--- src/rtl/decode_pkg.sv ---
// Shared encodings for the D-stage decoder and block-transfer sequencer.
package decode_pkg;

    // Instruction classes (Op field)
    localparam logic [1:0] OP_DP  = 2'b00;
    localparam logic [1:0] OP_MEM = 2'b01;
    localparam logic [1:0] OP_BR  = 2'b10;
    localparam logic [1:0] OP_NOP = 2'b11;

    // ALUControl codes (zero-extended to ALUW where used)
    localparam logic [4:0] ALU_ADD = 5'b00000;
    localparam logic [4:0] ALU_SUB = 5'b00001;
    localparam logic [4:0] ALU_AND = 5'b00010;
    localparam logic [4:0] ALU_ORR = 5'b00011;
    localparam logic [4:0] ALU_EOR = 5'b00110;
    localparam logic [4:0] ALU_RSB = 5'b01000;
    localparam logic [4:0] ALU_BIC = 5'b10010;

    // Immediate select
    localparam logic [1:0] IMM_DP  = 2'b00;
    localparam logic [1:0] IMM_MEM = 2'b01;
    localparam logic [1:0] IMM_BR  = 2'b10;
    localparam logic [1:0] IMM_SEQ = 2'b11;   // datapath uses {SeqOff,2'b00}

    // Register-read select
    localparam logic [1:0] REG_DP  = 2'b00;
    localparam logic [1:0] REG_BR  = 2'b01;
    localparam logic [1:0] REG_STR = 2'b10;

    typedef enum logic {S_IDLE = 1'b0, S_XFER = 1'b1} seq_state_t;

    // Single-bit E-stage enables plus flag writes
    typedef struct packed {
        logic       RegW;
        logic       MemW;
        logic       MemtoReg;
        logic       ALUSrc;
        logic       Branch;
        logic       NoWrite;
        logic       IgRn;
        logic [1:0] FlagW;
    } ctl_t;

endpackage

--- src/rtl/decode_seq_if.sv ---
// D-stage instruction inputs and E-stage control outputs of decode_seq.
interface decode_seq_if #(
    parameter int REGS = 16,
    parameter int ALUW = 5
);
    localparam int IW = $clog2(REGS);

    logic            ValidD;
    logic [1:0]      Op;
    logic [5:0]      Funct;
    logic [3:0]      Rd;
    logic [REGS-1:0] RegList;
    logic            StallD;
    logic            FlushD;
    logic            FlushE;

    logic            BusyD;
    logic [1:0]      ImmSrcD;
    logic [1:0]      RegSrcD;
    logic [IW-1:0]   SeqRegD;

    logic            RegWE, MemWE, MemtoRegE, ALUSrcE, BranchE, PCSE, NoWriteE, IgRnE;
    logic [1:0]      FlagWE;
    logic [ALUW-1:0] ALUControlE;
    logic [IW-1:0]   SeqRegE;
    logic [IW-1:0]   SeqOffE;

    modport master (
        output ValidD, Op, Funct, Rd, RegList, StallD, FlushD, FlushE,
        input  BusyD, ImmSrcD, RegSrcD, SeqRegD,
        input  RegWE, MemWE, MemtoRegE, ALUSrcE, BranchE, PCSE, NoWriteE, IgRnE,
        input  FlagWE, ALUControlE, SeqRegE, SeqOffE
    );

    modport slave (
        input  ValidD, Op, Funct, Rd, RegList, StallD, FlushD, FlushE,
        output BusyD, ImmSrcD, RegSrcD, SeqRegD,
        output RegWE, MemWE, MemtoRegE, ALUSrcE, BranchE, PCSE, NoWriteE, IgRnE,
        output FlagWE, ALUControlE, SeqRegE, SeqOffE
    );
endinterface

--- src/rtl/decode_alu_table.sv ---
// Data-processing Funct -> ALUControl / NoWrite / IgRn / FlagW map.
module decode_alu_table
    import decode_pkg::*;
#(
    parameter int ALUW = 5
) (
    input  logic [4:0]      i_funct,
    output logic [ALUW-1:0] o_alu,
    output logic            o_nowrite,
    output logic            o_igrn,
    output logic [1:0]      o_flagw,
    output logic            o_def
);
    logic [4:0] w_code;

    // Opcode lookup; undefined codes clear o_def so the caller drops every enable
    always_comb begin
        w_code    = ALU_ADD;
        o_nowrite = 1'b0;
        o_igrn    = 1'b0;
        o_def     = 1'b1;
        case (i_funct[4:1])
            4'b0000: w_code = ALU_AND;
            4'b0001: w_code = ALU_EOR;
            4'b0010: w_code = ALU_SUB;
            4'b0011: w_code = ALU_RSB;
            4'b0100: w_code = ALU_ADD;
            4'b1100: w_code = ALU_ORR;
            4'b1110: w_code = ALU_BIC;
            4'b1101: begin w_code = ALU_ADD; o_igrn = 1'b1; end
            4'b1000: begin w_code = ALU_AND; o_nowrite = 1'b1; end
            4'b1001: begin w_code = ALU_EOR; o_nowrite = 1'b1; end
            4'b1010: begin w_code = ALU_SUB; o_nowrite = 1'b1; end
            4'b1011: begin w_code = ALU_ADD; o_nowrite = 1'b1; end
            default: o_def = 1'b0;
        endcase
    end

    // Logical ops (ALUControl[1]=1) leave C/V alone
    assign o_alu   = o_def ? ALUW'(w_code) : '0;
    assign o_flagw = o_def ? {i_funct[0], i_funct[0] & ~w_code[1]} : 2'b00;
endmodule

--- src/rtl/decode_seq.sv ---
// D-stage decoder with LDM/STM beat sequencer and D->E control register.
module decode_seq
    import decode_pkg::*;
#(
    parameter int REGS = 16,
    parameter int ALUW = 5
) (
    input logic          clk,
    input logic          reset,
    decode_seq_if.slave  bus
);
    localparam int IW = $clog2(REGS);

    seq_state_t      r_state;
    logic [REGS-1:0] r_mask;
    logic [IW-1:0]   r_off;
    logic            r_ldm;

    logic            w_xfer, w_blkop, w_blk, w_beat, w_ldm, w_bubble, w_pcs;
    logic [REGS-1:0] w_cur, w_rest;
    logic [IW-1:0]   w_seqreg, w_seqoff;
    logic [3:0]      w_dst;
    logic [1:0]      w_imm, w_rsrc;
    logic [ALUW-1:0] w_alu, w_talu;
    logic            w_tnowrite, w_tigrn, w_tdef;
    logic [1:0]      w_tflagw;
    ctl_t            w_ctl;

    decode_alu_table #(.ALUW(ALUW)) u_alu_table (
        .i_funct   (bus.Funct[4:0]),
        .o_alu     (w_talu),
        .o_nowrite (w_tnowrite),
        .o_igrn    (w_tigrn),
        .o_flagw   (w_tflagw),
        .o_def     (w_tdef)
    );

    // Remaining mask: live RegList when a block op arrives in IDLE, latched mask in XFER
    assign w_xfer  = (r_state == S_XFER);
    assign w_blkop = (bus.Op == OP_BR) & ~bus.Funct[5];
    assign w_blk   = w_xfer | w_blkop;
    assign w_cur   = w_xfer ? r_mask : ((bus.ValidD & w_blkop) ? bus.RegList : '0);
    assign w_rest  = w_cur & (w_cur - 1'b1);
    assign w_beat  = |w_cur;
    assign w_ldm   = w_xfer ? r_ldm : bus.Funct[0];
    assign w_seqoff = w_xfer ? r_off : '0;

    // Lowest set bit of the remaining mask selects this beat's register
    always_comb begin
        w_seqreg = '0;
        for (int i = REGS - 1; i >= 0; i--)
            if (w_cur[i]) w_seqreg = IW'(i);
    end

    // Main D-stage decode; block ops with an empty mask fall through as a bubble
    always_comb begin
        w_ctl  = '0;
        w_alu  = '0;
        w_imm  = IMM_DP;
        w_rsrc = REG_DP;
        if (w_blk) begin
            if (w_beat) begin
                w_ctl.ALUSrc = 1'b1;
                w_imm        = IMM_SEQ;
                w_alu        = ALUW'(ALU_ADD);
                if (w_ldm) begin
                    w_ctl.RegW     = 1'b1;
                    w_ctl.MemtoReg = 1'b1;
                end else begin
                    w_ctl.MemW = 1'b1;
                    w_rsrc     = REG_STR;
                end
            end
        end else begin
            case (bus.Op)
                OP_DP: begin
                    w_ctl.RegW    = w_tdef;
                    w_ctl.ALUSrc  = bus.Funct[5] & w_tdef;
                    w_ctl.NoWrite = w_tnowrite;
                    w_ctl.IgRn    = w_tigrn;
                    w_ctl.FlagW   = w_tflagw;
                    w_alu         = w_talu;
                end
                OP_MEM: begin
                    w_imm        = IMM_MEM;
                    w_ctl.ALUSrc = 1'b1;
                    w_alu        = ALUW'(ALU_ADD);
                    if (bus.Funct[0]) begin
                        w_ctl.RegW     = 1'b1;
                        w_ctl.MemtoReg = 1'b1;
                    end else begin
                        w_ctl.MemW = 1'b1;
                        w_rsrc     = REG_STR;
                    end
                end
                OP_BR: begin
                    w_imm        = IMM_BR;
                    w_ctl.ALUSrc = 1'b1;
                    w_ctl.Branch = 1'b1;
                    w_rsrc       = REG_BR;
                    w_alu        = ALUW'(ALU_ADD);
                end
                default: ;
            endcase
        end
    end

    assign w_dst    = w_beat ? 4'(w_seqreg) : bus.Rd;
    assign w_pcs    = ((w_dst == 4'd15) & w_ctl.RegW) | w_ctl.Branch;
    assign w_bubble = bus.FlushE | bus.StallD | bus.FlushD | (~w_xfer & ~bus.ValidD);

    assign bus.BusyD   = w_beat & (|w_rest) & ~bus.FlushD;
    assign bus.ImmSrcD = w_imm;
    assign bus.RegSrcD = w_rsrc;
    assign bus.SeqRegD = w_seqreg;

    // Sequencer: reset > FlushD > StallD; each unstalled beat clears its bit
    always_ff @(posedge clk) begin
        if (reset || bus.FlushD) begin
            r_state <= S_IDLE;
            r_mask  <= '0;
            r_off   <= '0;
            r_ldm   <= 1'b0;
        end else if (!bus.StallD) begin
            case (r_state)
                S_IDLE: begin
                    if (bus.ValidD && w_blkop && (|w_rest)) begin
                        r_state <= S_XFER;
                        r_mask  <= w_rest;
                        r_off   <= IW'(1);
                        r_ldm   <= bus.Funct[0];
                    end
                end
                S_XFER: begin
                    r_mask <= w_rest;
                    if (~|w_rest) begin
                        r_state <= S_IDLE;
                        r_off   <= '0;
                    end else begin
                        r_off <= r_off + 1'b1;
                    end
                end
                default: r_state <= S_IDLE;
            endcase
        end
    end

    // D->E pipeline register; bubbles carry all-zero controls
    always_ff @(posedge clk) begin
        if (reset || w_bubble) begin
            bus.RegWE       <= 1'b0;
            bus.MemWE       <= 1'b0;
            bus.MemtoRegE   <= 1'b0;
            bus.ALUSrcE     <= 1'b0;
            bus.BranchE     <= 1'b0;
            bus.PCSE        <= 1'b0;
            bus.NoWriteE    <= 1'b0;
            bus.IgRnE       <= 1'b0;
            bus.FlagWE      <= 2'b00;
            bus.ALUControlE <= '0;
            bus.SeqRegE     <= '0;
            bus.SeqOffE     <= '0;
        end else begin
            bus.RegWE       <= w_ctl.RegW;
            bus.MemWE       <= w_ctl.MemW;
            bus.MemtoRegE   <= w_ctl.MemtoReg;
            bus.ALUSrcE     <= w_ctl.ALUSrc;
            bus.BranchE     <= w_ctl.Branch;
            bus.PCSE        <= w_pcs;
            bus.NoWriteE    <= w_ctl.NoWrite;
            bus.IgRnE       <= w_ctl.IgRn;
            bus.FlagWE      <= w_ctl.FlagW;
            bus.ALUControlE <= w_alu;
            bus.SeqRegE     <= w_beat ? w_seqreg : '0;
            bus.SeqOffE     <= w_beat ? w_seqoff : '0;
        end
    end
endmodule

--- src/flat_wrapper.sv ---
// flat-port wrapper written by rule: the top's interface ports become plain ports
module decode_seq_flat import decode_pkg::*;
#(
    parameter int REGS = 16,
    parameter int ALUW = 5
)
  (clk, reset, bus_ValidD, bus_Op, bus_Funct, bus_Rd, bus_RegList, bus_StallD, bus_FlushD, bus_FlushE, bus_BusyD, bus_ImmSrcD, bus_RegSrcD, bus_SeqRegD, bus_RegWE, bus_MemWE, bus_MemtoRegE, bus_ALUSrcE, bus_BranchE, bus_PCSE, bus_NoWriteE, bus_IgRnE, bus_FlagWE, bus_ALUControlE, bus_SeqRegE, bus_SeqOffE);
  decode_seq_if #(.REGS(REGS), .ALUW(ALUW)) bus_i ();
  input logic clk;
  input logic reset;
  input wire logic [$bits(bus_i.ValidD)-1:0] bus_ValidD;
  input wire logic [$bits(bus_i.Op)-1:0] bus_Op;
  input wire logic [$bits(bus_i.Funct)-1:0] bus_Funct;
  input wire logic [$bits(bus_i.Rd)-1:0] bus_Rd;
  input wire logic [$bits(bus_i.RegList)-1:0] bus_RegList;
  input wire logic [$bits(bus_i.StallD)-1:0] bus_StallD;
  input wire logic [$bits(bus_i.FlushD)-1:0] bus_FlushD;
  input wire logic [$bits(bus_i.FlushE)-1:0] bus_FlushE;
  output wire logic [$bits(bus_i.BusyD)-1:0] bus_BusyD;
  output wire logic [$bits(bus_i.ImmSrcD)-1:0] bus_ImmSrcD;
  output wire logic [$bits(bus_i.RegSrcD)-1:0] bus_RegSrcD;
  output wire logic [$bits(bus_i.SeqRegD)-1:0] bus_SeqRegD;
  output wire logic [$bits(bus_i.RegWE)-1:0] bus_RegWE;
  output wire logic [$bits(bus_i.MemWE)-1:0] bus_MemWE;
  output wire logic [$bits(bus_i.MemtoRegE)-1:0] bus_MemtoRegE;
  output wire logic [$bits(bus_i.ALUSrcE)-1:0] bus_ALUSrcE;
  output wire logic [$bits(bus_i.BranchE)-1:0] bus_BranchE;
  output wire logic [$bits(bus_i.PCSE)-1:0] bus_PCSE;
  output wire logic [$bits(bus_i.NoWriteE)-1:0] bus_NoWriteE;
  output wire logic [$bits(bus_i.IgRnE)-1:0] bus_IgRnE;
  output wire logic [$bits(bus_i.FlagWE)-1:0] bus_FlagWE;
  output wire logic [$bits(bus_i.ALUControlE)-1:0] bus_ALUControlE;
  output wire logic [$bits(bus_i.SeqRegE)-1:0] bus_SeqRegE;
  output wire logic [$bits(bus_i.SeqOffE)-1:0] bus_SeqOffE;
  assign bus_i.ValidD = bus_ValidD;
  assign bus_i.Op = bus_Op;
  assign bus_i.Funct = bus_Funct;
  assign bus_i.Rd = bus_Rd;
  assign bus_i.RegList = bus_RegList;
  assign bus_i.StallD = bus_StallD;
  assign bus_i.FlushD = bus_FlushD;
  assign bus_i.FlushE = bus_FlushE;
  assign bus_BusyD = bus_i.BusyD;
  assign bus_ImmSrcD = bus_i.ImmSrcD;
  assign bus_RegSrcD = bus_i.RegSrcD;
  assign bus_SeqRegD = bus_i.SeqRegD;
  assign bus_RegWE = bus_i.RegWE;
  assign bus_MemWE = bus_i.MemWE;
  assign bus_MemtoRegE = bus_i.MemtoRegE;
  assign bus_ALUSrcE = bus_i.ALUSrcE;
  assign bus_BranchE = bus_i.BranchE;
  assign bus_PCSE = bus_i.PCSE;
  assign bus_NoWriteE = bus_i.NoWriteE;
  assign bus_IgRnE = bus_i.IgRnE;
  assign bus_FlagWE = bus_i.FlagWE;
  assign bus_ALUControlE = bus_i.ALUControlE;
  assign bus_SeqRegE = bus_i.SeqRegE;
  assign bus_SeqOffE = bus_i.SeqOffE;
  decode_seq #(.REGS(REGS), .ALUW(ALUW)) u_core (.clk(clk), .reset(reset), .bus(bus_i));
endmodule
--- config.mk ---
export PLATFORM = asap7
export DESIGN_NAME = decode_seq_flat
export DESIGN_NICKNAME = d
export VERILOG_FILES = /design/src/rtl/decode_pkg.sv /design/src/rtl/decode_seq_if.sv /design/src/rtl/decode_alu_table.sv /design/src/rtl/decode_seq.sv /design/src/flat_wrapper.sv
export SDC_FILE = /design/constraint.sdc
export NUM_CORES = 1
export LEC_CHECK = 0
export ABC_AREA = 0
export BUFFER_PORTS_ARGS = -buffer_cell BUFx2_ASAP7_75t_R
export CORE_UTILIZATION = 50
export CORNER = TC
export DETAILED_ROUTE_END_ITERATION = 6
export GPL_TIMING_DRIVEN = 0
export PLACE_DENSITY = 0.88
export SYNTH_ARGS = -nofsm -noshare
export SYNTH_HDL_FRONTEND = slang
export SYNTH_SLANG_ARGS = --single-unit
export TNS_END_PERCENT = 100
--- constraint.sdc ---
# times in ps, capacitances in fF
create_clock -name clk -period 350 [get_ports clk]
set_input_delay 17.5 -clock clk [delete_from_list [all_inputs] [get_ports clk]]
set_output_delay 17.5 -clock clk [all_outputs]
set_load 2 [all_outputs]
==> impl_results.md, run 1 <==
- Worst min-delay path category: in2reg
- Gpl congestion: 0.5610
- Total Routing Usage GR: 0.09732
- Register Area: 12.83 um2
- Synth warn: 1
- Max FO, Critical Path: 6
- Critical Path AT: 470 ps
- H-tree depth: 2
- Die Y: 10.85 um
- First-pass GRT wire length: 1513 um
- Synth Instances: 335
- Yosys top cell area share: 0.3277
- Worst Tran Pin Value: 53.59 ps
- Vias in the first global route: 3,205
- # rows: 32
- Initial DRC Count: 75
- ANT cells: 0
- Area growth syn-to-layout: 29.98%
- Cell Chain, Critical Path: BUFx6f -> OA21x2 -> AND5x2 -> OR4x1 -> BUFx6f -> OR3x2 -> AO221x1 -> BUFx3 -> OA31x2 -> OAI21x1 -> BUFx3 -> OR2x2 -> OA211x2
- Setup crit start kind: flip-flop
- Status: finished, violations left
- Largest net degree at the start of global routing: 14
- Critical Path RT: 395 ps
- Max-slew violation count: 0
- Comb pwr share: 0.236
- Synthesized area per cell: 0.1169 um2
- Layout net count: 477
- Routed WL: 987 um
- Crit Path Category: reg2reg
- Grt ovf: 0
- Final hold viol count: 0
- Yosys top cell by area: DFFHQNx1
- Leakage: 55.86 nW
- Largest cells by area after synthesis: DFFHQNx1 (33%), OA21x2 (8.1%), INVx1 (7.0%)
- Largest family of logic cells by synthesized area: compound AO/OA/AOI/OAI gates
- Final cell count without fillers: 507
- Setup TNS: -1871 ps
- Peak VDD IR: 1.627 mV
- Seq/Total Area, Yosys: 0.3277
- Tcrit/Tclk final: 1.214
- M3 wire length: 480 um
- Worst-path clk slew: 41 ps
- CP Capture Type: flip-flop
- Compound-cell area share of the yosys netlist: 0.3002
- Routed wl M4: 131 um
- Cell Int Power: 0.2001 mW
- Initial Util: 0.5148
- CTS Buffer Depth: 2
- Post-synthesis simple-gate area fraction: 0.2458
- Failing checks: negative setup slack
- Post-synth ARST share: 0
- Core Util, Final: 0.6691
- Seq cells post-synth: 44
- DRC violations left: 0
- Rel. slew slack: 0.8325
- I/O Buffers: 64
- Clock network power share: 0.234
- Pre-CTS WS: -79.49 ps
- Clock latency at the later pin of the worst-skew pair: 57 ps
- Final ANT Viol Nets: 0
- Highest Clock Rate: 2.354 GHz
- IO Pins: 66
- Core ar.: 76.05 um2
- Die width: 10.85 um
- Pwr Density: 5496 nW/um2
- P_sw: 0.07953 mW
- Via count: 3,512
- Vias/cell: 6.927
- Period minus WS final: 424.9 ps
- # setup viols final: 40
- Adder-cell share of the synthesized area: 0.006704
- Router iterations before antenna repair: 4
- Cell area after synthesis: 39.15 um2
- Clock Sinks: 44
- Avg WL per Cell: 1.947 um
- Max-cap violations: 0
- Placed cells: 463
- DRT M2 WL: 339 um
- Setup WS post-layout: -74.88 ps
- CTS tree: built
- Post-DP HPWL: 702.3 um
- Slowest cell on crit path: DFFHQNx1
- Most common cell after layout, fill and taps aside: BUFx2
- Final Skew: 6.121 ps
- Die area: 117.7 um2
- Multi-input logic area: 22.74 um2
- Library cells used by synthesis: 33
- Filler cell count: 373
- Reg power frac: 0.530
- Top_reg_cell synth: DFFHQNx1
- Share of cells above drive strength 1: 0.5214
- Most frequent cells in the layout: BUFx2 (84), INVx1 (63), DFFHQNx1 (44)
- Xor/xnor share of the synthesized area: 0.004097
- Num CTS Buffers: 5
- Dpl cell area: 45.91 um2
- Unrepaired setup endpoints after global routing: true
- Synthesized Nets: 369
- Root Buffer: BUFx2
- Max incr delay on CP: 65 ps
- Final instance area: 50.88 um2
- Switching share of power: 0.2844
cell usage after synthesis (all sizes together) (5+ instances only):
master	count
BUF	18
DFFHQN	44
OA21	31
OR2	13
AO32	5
AO21	26
AO22	16
AND2	22
AND3	21
AND5	9
OR3	9
OA31	5
OA211	14
NOR2	9
INV	66
kinds of logic after synthesis:
family,Yosys count
and+or+nand+nor,100
adders and majority gates,2
AOI/OAI and AO/OA,104
buffers and inverters,84
DFF,44
xor gates and xnor gates,1
registers in the layout, summed over array words and instances (netlist names), 2 cells and up:
signal and flops:
u_core.bus.SeqRegE 4, u_core.bus.ALUControlE 5, u_core.r_off 4, u_core.bus.FlagWE 2
u_core.r_mask 15, u_core.bus.SeqOffE 4
routing by layer:
layer  up-vias  global-route usage  part of all wire
M1        1377                   -                 -
M2        1800              0.2214              0.34
M3         293              0.1965              0.49
M4          42             0.02842              0.13
M5           0             0.02569             0.036
M6           0                   0                 0
M7           -                   0                 0
power groups by stage:
stage	clock network [mW]	logic [mW]	registers [mW]
2_1_floorplan	0	0.0346	0.155
3_3_place_gp	0	0.0513	0.155
3_5_place_dp	0	0.0520	0.155
4_1_cts	0.0664	0.0616	0.148
5_1_grt	0.0694	0.0681	0.148
6_report	0.0653	0.0661	0.148
final cells by class:
cell class              count  area share
multi-input cells         208      0.4470
flip-flops and latches     44      0.2521
repair buffers            102      0.1642
inverters                  66     0.05788
well taps                  64     0.03668
plain buffers              16     0.03209
clock buffers               5    0.007163
clock inverters             2    0.002865
critical path, delay by kind of cell, from the launching register on:
family                 cells  cell delay, ps
AO/OA/AOI/OAI              5             132
AND/OR/NAND/NOR            4             116
buffers and inverters      4              97
flip-flops                 1              65
metrics by stage:
stage,power (mW),hold slack (ps)
after detailed placement,0.2073,44.48
after CTS,0.2762,0.5328
after floorplan,0.1898,19.35
after global routing,0.2858,0.08748
after global placement,0.2065,44.31
final,0.2797,2.710
path summary, 6_finish.rpt:
path / cells after the start / to / slack (ps) / start
worst min-delay path: 3 / u_core.bus.ALUControlE[3] / 3 / bus_Funct[2]
worst max register to register: 13 / u_core.r_mask[9] / -75 / u_core.r_state
worst min register to register: 2 / u_core.bus.SeqOffE[3] / 63 / u_core.r_off[3]
worst max-delay path: 13 / u_core.r_mask[9] / -75 / u_core.r_state
repair_timing:
item / in CTS / in global routing
pin swaps: 28 / 15
setup buffers: 14 / 9
endpoints found under the hold margin: 11 / 1
setup endpoints to repair: 29 / 40
cloned: 3 / 0
hold buffers: 13 / 1
resized for setup: 29 / 9
Power figures use the tool's default switching activity.
==> inputs of run 2 (changes only) <==
SETUP_SLACK_MARGIN = 40.0   (was unset)
==> impl_results.md, run 2 (synthesized netlist as in run 1, its figures left out) <==
- Largest register FFs: 15 (unchanged)
- Hold Crit Start: bus_RegList[0]
- Crit Path Category: reg2out
- CTS Buffer Depth: 2 (unchanged)
- H-tree depth: 2 (unchanged)
- Max FO, Critical Path: 6 (unchanged)
- M3 wire length: 499 um (+4.0%)
- Worst Tran Pin Value: 49.82 ps (-3.767 ps)
- Max-slew violation count: 0 (unchanged)
- Worst R2R End: u_core.r_off[3]
- Reg2reg path depth: 13 (unchanged)
- Most frequent cells in the layout: BUFx2 (87), INVx1 (63), DFFHQNx1 (44)
- Setup WS post-layout: -81.25 ps (-6.367 ps)
- CTS tree: built
- Clock Sinks: 44 (unchanged)
- Avg WL per Cell: 1.998 um (+2.6%)
- Clock latency at the later pin of the worst-skew pair: 58 ps (about the same)
- WHS Path Cells: 4 (+1)
- Dpl cell area: 46.09 um2 (+0.38%)
- Peak VDD IR: 2.085 mV (+28%)
- Critical Path RT: 333 ps (-62 ps)
- Routed wl M4: 143 um (+9.2%)
- Initial Util: 0.5148 (unchanged)
- Vias in the first global route: 3,124 (-2.5%)
- Unrepaired setup endpoints after global routing: true
- Core Util, Final: 0.6785 (+0.009394)
- Core ar.: 76.05 um2 (unchanged)
- Setup crit start kind: flip-flop
- Failing checks: negative setup slack
- Worst r2r src: u_core.r_state
- Tcrit/Tclk final: 1.232 (+0.01819)
- Final cell count without fillers: 512 (+0.99%)
- Final Skew: 6.252 ps (+0.1311 ps)
- Largest net degree at the start of global routing: 15 (+1)
- Final ANT Viol Nets: 0 (unchanged)
- Top reg by flops: u_core.r_mask
- Initial DRC Count: 95 (+27%)
- Hold EP: u_core.bus.SeqRegE[0]
- Pre-CTS WS: -83.14 ps (-3.653 ps)
- Die width: 10.85 um (unchanged)
- Grt ovf: 0 (unchanged)
- Total power: 0.2943 mW (+5.2%)
- DRC violations left: 0 (unchanged)
- Via count: 3,566 (+1.5%)
- # rows: 32 (unchanged)
- Root Buffer: BUFx2
- Max-cap violations: 0 (unchanged)
- Die Y: 10.85 um (unchanged)
- Area growth syn-to-layout: 31.81%
- ANT cells: 0 (unchanged)
- Post-DP HPWL: 696 um (-0.90%)
- Highest Clock Rate: 2.319 GHz (-1.5%)
- Most common cell after layout, fill and taps aside: BUFx2
- First-pass GRT wire length: 1490 um (-1.5%)
- Filler cell count: 351 (-5.9%)
- Die area: 117.7 um2 (unchanged)
- Final instance area: 51.60 um2 (+1.4%)
- Placed cells: 463 (unchanged)
- Total Routing Usage GR: 0.09682 (-0.0005023)
- # setup viols final: 40 (unchanged)
- DRT M2 WL: 339 um (unchanged)
- CP Capture Type: output port
- Layout net count: 481 (+0.84%)
- Routed WL: 1023 um (+3.6%)
- Final hold viol count: 0 (unchanged)
- Share of cells above drive strength 1: 0.5268 (+0.005341)
- Router iterations before antenna repair: 4 (unchanged)
- Leakage: 56.77 nW (+1.6%)
- Biggest regs: u_core.r_mask: 15 flops, u_core.bus.ALUControlE: 5 flops
- Setup slack, reg-to-reg: -78 ps (-4 ps)
- Rel. slew slack: 0.8443 (+0.01177)
- Pwr Density: 5704 nW/um2 (+3.8%)
- IO Pins: 66 (unchanged)
- Gpl congestion: 0.5736 (+2.2%)
- Period minus WS final: 431.3 ps (+6.367 ps)
- Worst-path clk slew: 45 ps (+4 ps)
- Worst min-delay path category: in2reg
- Critical Path AT: 414 ps (-56 ps)
- Vias/cell: 6.965 (+0.55%)
- Num CTS Buffers: 5 (unchanged)
- I/O Buffers: 64 (unchanged)
- Status: finished, violations left
==> run 2: changes by cell type in the layout (fill, tap and decap cells not counted), sizes merged <==
cell | previous run | this run
BUF | 123 | 128
==> run 2: how the worst max path moves through the flow <==
stage,start,endpoint,cells after the start
2_1_floorplan,u_core.r_state,u_core.r_mask[15],12
3_3_place_gp,u_core.r_state,u_core.r_mask[15],12
3_5_place_dp,u_core.r_state,u_core.r_mask[11],12
4_1_cts,u_core.r_state,bus_BusyD,10
5_1_grt,u_core.r_state,bus_BusyD,10
6_report,u_core.r_state,bus_BusyD,10
==> run 2: repair_timing <==
action | in CTS | in global routing
gates cloned | 3 | 1
hold endpoints to repair | 12 | 2
hold buffers | 15 | 3
resized for setup | 25 | 16
pin swaps | 20 | 10
setup buffers | 9 | 10
endpoints found under the setup margin | 44 | 46
==> run 2: cell type report <==
| class | instances | area [um2] | area share |
|---|---|---|---|
| sequential | 44 | 12.83 | 0.2487 |
| clock inverter | 2 | 0.1750 | 0.003391 |
| tap | 64 | 1.866 | 0.03617 |
| clock buffer | 6 | 0.4811 | 0.009325 |
| buffer | 18 | 1.939 | 0.03758 |
| multi-input combinational | 208 | 22.83 | 0.4425 |
| timing repair buffer | 104 | 8.529 | 0.1653 |
| inverter | 66 | 2.945 | 0.05708 |
==> run 2: per-layer routing <==
layer  vias up  GRT usage  part of all wire
M7           -          0                 0
M4          53    0.03243              0.14
M3         343     0.1916              0.49
M6           0          0                 0
M2        1784     0.2181              0.33
M5           0    0.02917             0.039
M1        1386          -                 -
==> run 2: critical path: stages (launching register included) <==
cell and delay [ps]:
DFFHQNx1 65, BUFx6f 27, OA21x2 19, AND5x2 23, OR4x1 37, BUFx6f 23
OR3x2 40, AO221x1 37, OR3x1 39, AND2x2 25, BUFx3 19
==> run 2: report_power, final <==
part	internal (mW)	switching, mW	leakage [nW]	total [mW]
clock network	0.0229	0.0522	0.682	0.0751
logic	0.0384	0.0325	46.5	0.0709
registers	0.148	0.000193	9.62	0.148
total	0.209	0.0850	56.8	0.294
==> run 2: per-stage QoR <==
step,hold slack (ps),TNS (ps)
after floorplan,19.35,-809.2
after global placement,44.17,-1442
after detailed placement,45.05,-1537
after CTS,0.4177,-1732
after global routing,1.889,-2384
final,3.274,-2096
==> inputs of run 3 (changes only) <==
CORE_UTILIZATION = 55   (was 50)
CTS_CLUSTER_DIAMETER = 30   (was unset)
clock period = 437 ps   (was 350 ps; I/O delays follow)
==> impl_results.md, run 3 (synthesized netlist as in run 1, its figures left out) <==
- Most frequent cells in the layout: BUFx2 (87), INVx1 (63), DFFHQNx1 (44)
- Hold EP: u_core.bus.ALUControlE[3]
- Tcrit/Tclk final: 0.9797
- Setup slack, reg-to-reg: 13 ps (+92 ps)
- Slowest cell on crit path: DFFHQNx1
- Die area: 108.9 um2 (-7.5%)
- Post-DP HPWL: 697.8 um (+0.26%)
- P_sw: 0.06244 mW (-27%)
- Vias in the first global route: 3,140 (+0.51%)
- Final cell count without fillers: 496 (-3.1%)
- CTS Buffer Depth: 2 (unchanged)
- WHS: 7.913 ps (+4.640 ps)
- Total power: 0.2314 mW (-21%)
- Unrepaired setup endpoints after global routing: true
- Pre-CTS WS: 0.3180 ps (+83.46 ps)
- Avg WL per Cell: 1.909 um (-4.4%)
- Status: completed
- Crit Path Category: reg2out
- Final instance area: 49.56 um2 (-4.0%)
- H-tree depth: 2 (unchanged)
- Worst path top cell family by delay: simple AND/OR/NAND/NOR gates
- Die Y: 10.44 um (-3.8%)
- IO Pins: 66 (unchanged)
- Initial Util: 0.5774 (+0.06265)
- DRC violations left: 0 (unchanged)
- Clock Sinks: 44 (unchanged)
- ANT cells: 0 (unchanged)
- Max-cap violations: 0 (unchanged)
- Setup crit start kind: flip-flop
- Vias/cell: 6.992 (+0.39%)
- Routed WL: 947 um (-7.4%)
- CTS tree: built
- Peak VDD IR: 1.460 mV (-30%)
- Die width: 10.44 um (-3.8%)
- Initial DRC Count: 63 (-34%)
- Max incr delay on CP: 65 ps (about the same)
- DRT M2 WL: 338 um (-0.29%)
- Final hold viol count: 0 (unchanged)
- Placed cells: 459 (-0.86%)
- Router iterations before antenna repair: 3 (-1)
- # setup viols final: 0 (-100%)
- Switching share of power: 0.2698 (-0.01887)
- Core ar.: 67.80 um2 (-11%)
- Biggest regs: u_core.r_mask: 15 flops, u_core.bus.ALUControlE: 5 flops
- Cell Chain, Critical Path: BUFx6f -> INVx3 -> BUFx2 -> AO22x1 -> OA21x2 -> OR5x1 -> OR3x1 -> AND2x2 -> BUFx3
- Comb pwr share: 0.215 (-0.026)
- Worst r2r src: u_core.r_state
- WHS Path Cells: 3 (-1)
- M3 Use GR: 0.2165 (+0.02486)
- Most common cell after layout, fill and taps aside: BUFx2
- Worst min-delay path category: in2reg
- # rows: 30 (-6.3%)
- Gpl congestion: 0.5568 (-2.9%)
- Dpl cell area: 45.74 um2 (-0.76%)
- First-pass GRT wire length: 1470 um (-1.3%)
- Reg power frac: 0.513 (+0.009)
- Routed wl M4: 116 um (-19%)
- Critical Path AT: 406 ps (-7 ps)
- Bufs and invs on worst path: 4 (+1)
- Pwr Density: 4670 nW/um2 (-18%)
- Core Util, Final: 0.7310 (+0.05248)
- Critical Path RT: 415 ps (+83 ps)
- Share of cells above drive strength 1: 0.5092 (-0.01761)
- M2 layer usage reported by global route: 0.2276 (+0.009486)
- Area growth syn-to-layout: 26.59%
- Max FO, Critical Path: 10 (+4)
- Largest net degree at the start of global routing: 14 (-1)
- M4 Use GR: 0.03104 (-0.001388)
- Rel. slew slack: 0.8424 (-0.001939)
- Final Skew: 6.372 ps (+0.1197 ps)
- Grt peak-use layer: M2
- Worst R2R End: u_core.r_mask[11]
- Setup TNS: 0 ps (+2096 ps)
- Cell Int Power: 0.1689 mW (-19%)
- Max-slew violation count: 0 (unchanged)
- Via count: 3,468 (-2.7%)
- Highest Clock Rate: 2.336 GHz
- Worst-path clk slew: 41 ps (-4 ps)
- Reg2reg path depth: 13 (unchanged)
- Root Buffer: BUFx2
- M3 wire length: 461 um (-7.6%)
- Period minus WS final: 428.2 ps
- Final ANT Viol Nets: 0 (unchanged)
- Leakage: 53.07 nW (-6.5%)
- Worst Tran Pin Value: 50.44 ps (+0.6203 ps)
- Largest register FFs: 15 (unchanged)
- Total Routing Usage GR: 0.1039 (+0.007081)
- Layout net count: 469 (-2.5%)
- CP Capture Type: output port
- Grt ovf: 0 (unchanged)
- Num CTS Buffers: 5 (unchanged)
- I/O Buffers: 64 (unchanged)
- Clock network power share: 0.272 (+0.017)
- Top reg by flops: u_core.r_mask
- Hold Crit Start: bus_Funct[1]
- Clock latency at the later pin of the worst-skew pair: 56 ps (-2 ps)
- Setup WS post-layout: 8.850 ps (+90.10 ps)
## run 3: power by group through the flow
stage          sequential [mW]  combinational [mW]  clock [mW]
2_1_floorplan            0.124              0.0277           0
3_3_place_gp             0.124              0.0410           0
3_5_place_dp             0.124              0.0415           0
4_1_cts                  0.119              0.0457      0.0627
5_1_grt                  0.119              0.0513      0.0665
6_report                 0.119              0.0498      0.0628
## run 3: tightest hold or removal path: stages
cell and delay (ps):
BUFx2 15, BUFx2 23, AND5x1 24
## run 3: worst max-delay path by stage
stage,startpoint,slack [ps],end,cells past startpoint
2_1_floorplan,u_core.r_state,36,u_core.r_mask[15],12
3_3_place_gp,u_core.r_state,6,u_core.r_mask[15],12
3_5_place_dp,u_core.r_state,0.3,u_core.r_mask[11],12
4_1_cts,u_core.r_state,9,bus_BusyD,10
5_1_grt,u_core.r_state,-1,bus_SeqRegD[0],11
6_report,u_core.r_state,9,bus_BusyD,9
## run 3: metal layers
layer | vias to the layer above | part of all wire
M4 | 37 | 0.12
M5 | 0 | 0.032
M2 | 1759 | 0.36
M3 | 310 | 0.49
M1 | 1362 | -
M6 | 0 | 0
M7 | - | 0
## run 3: layout make-up
class | instances | area (um2)
Multi-Input combinational cell | 208 | 22.26
Clock buffer | 7 | 0.6415
Clock inverter | 1 | 0.07290
Sequential cell | 44 | 12.83
Inverter | 66 | 2.945
Tap cell | 60 | 1.750
Buffer | 18 | 1.779
Timing Repair Buffer | 92 | 7.275
Fill cell | 348 | 18.24
## run 3: timing repair
action | CTS | global route
setup buffers | 11 | 3
endpoints found under the hold margin | 9 | 2
pin swaps | 16 | 6
hold buffers | 10 | 2
endpoints found under the setup margin | 24 | 23
resized for setup | 14 | 10
gates cloned | 3 | 0
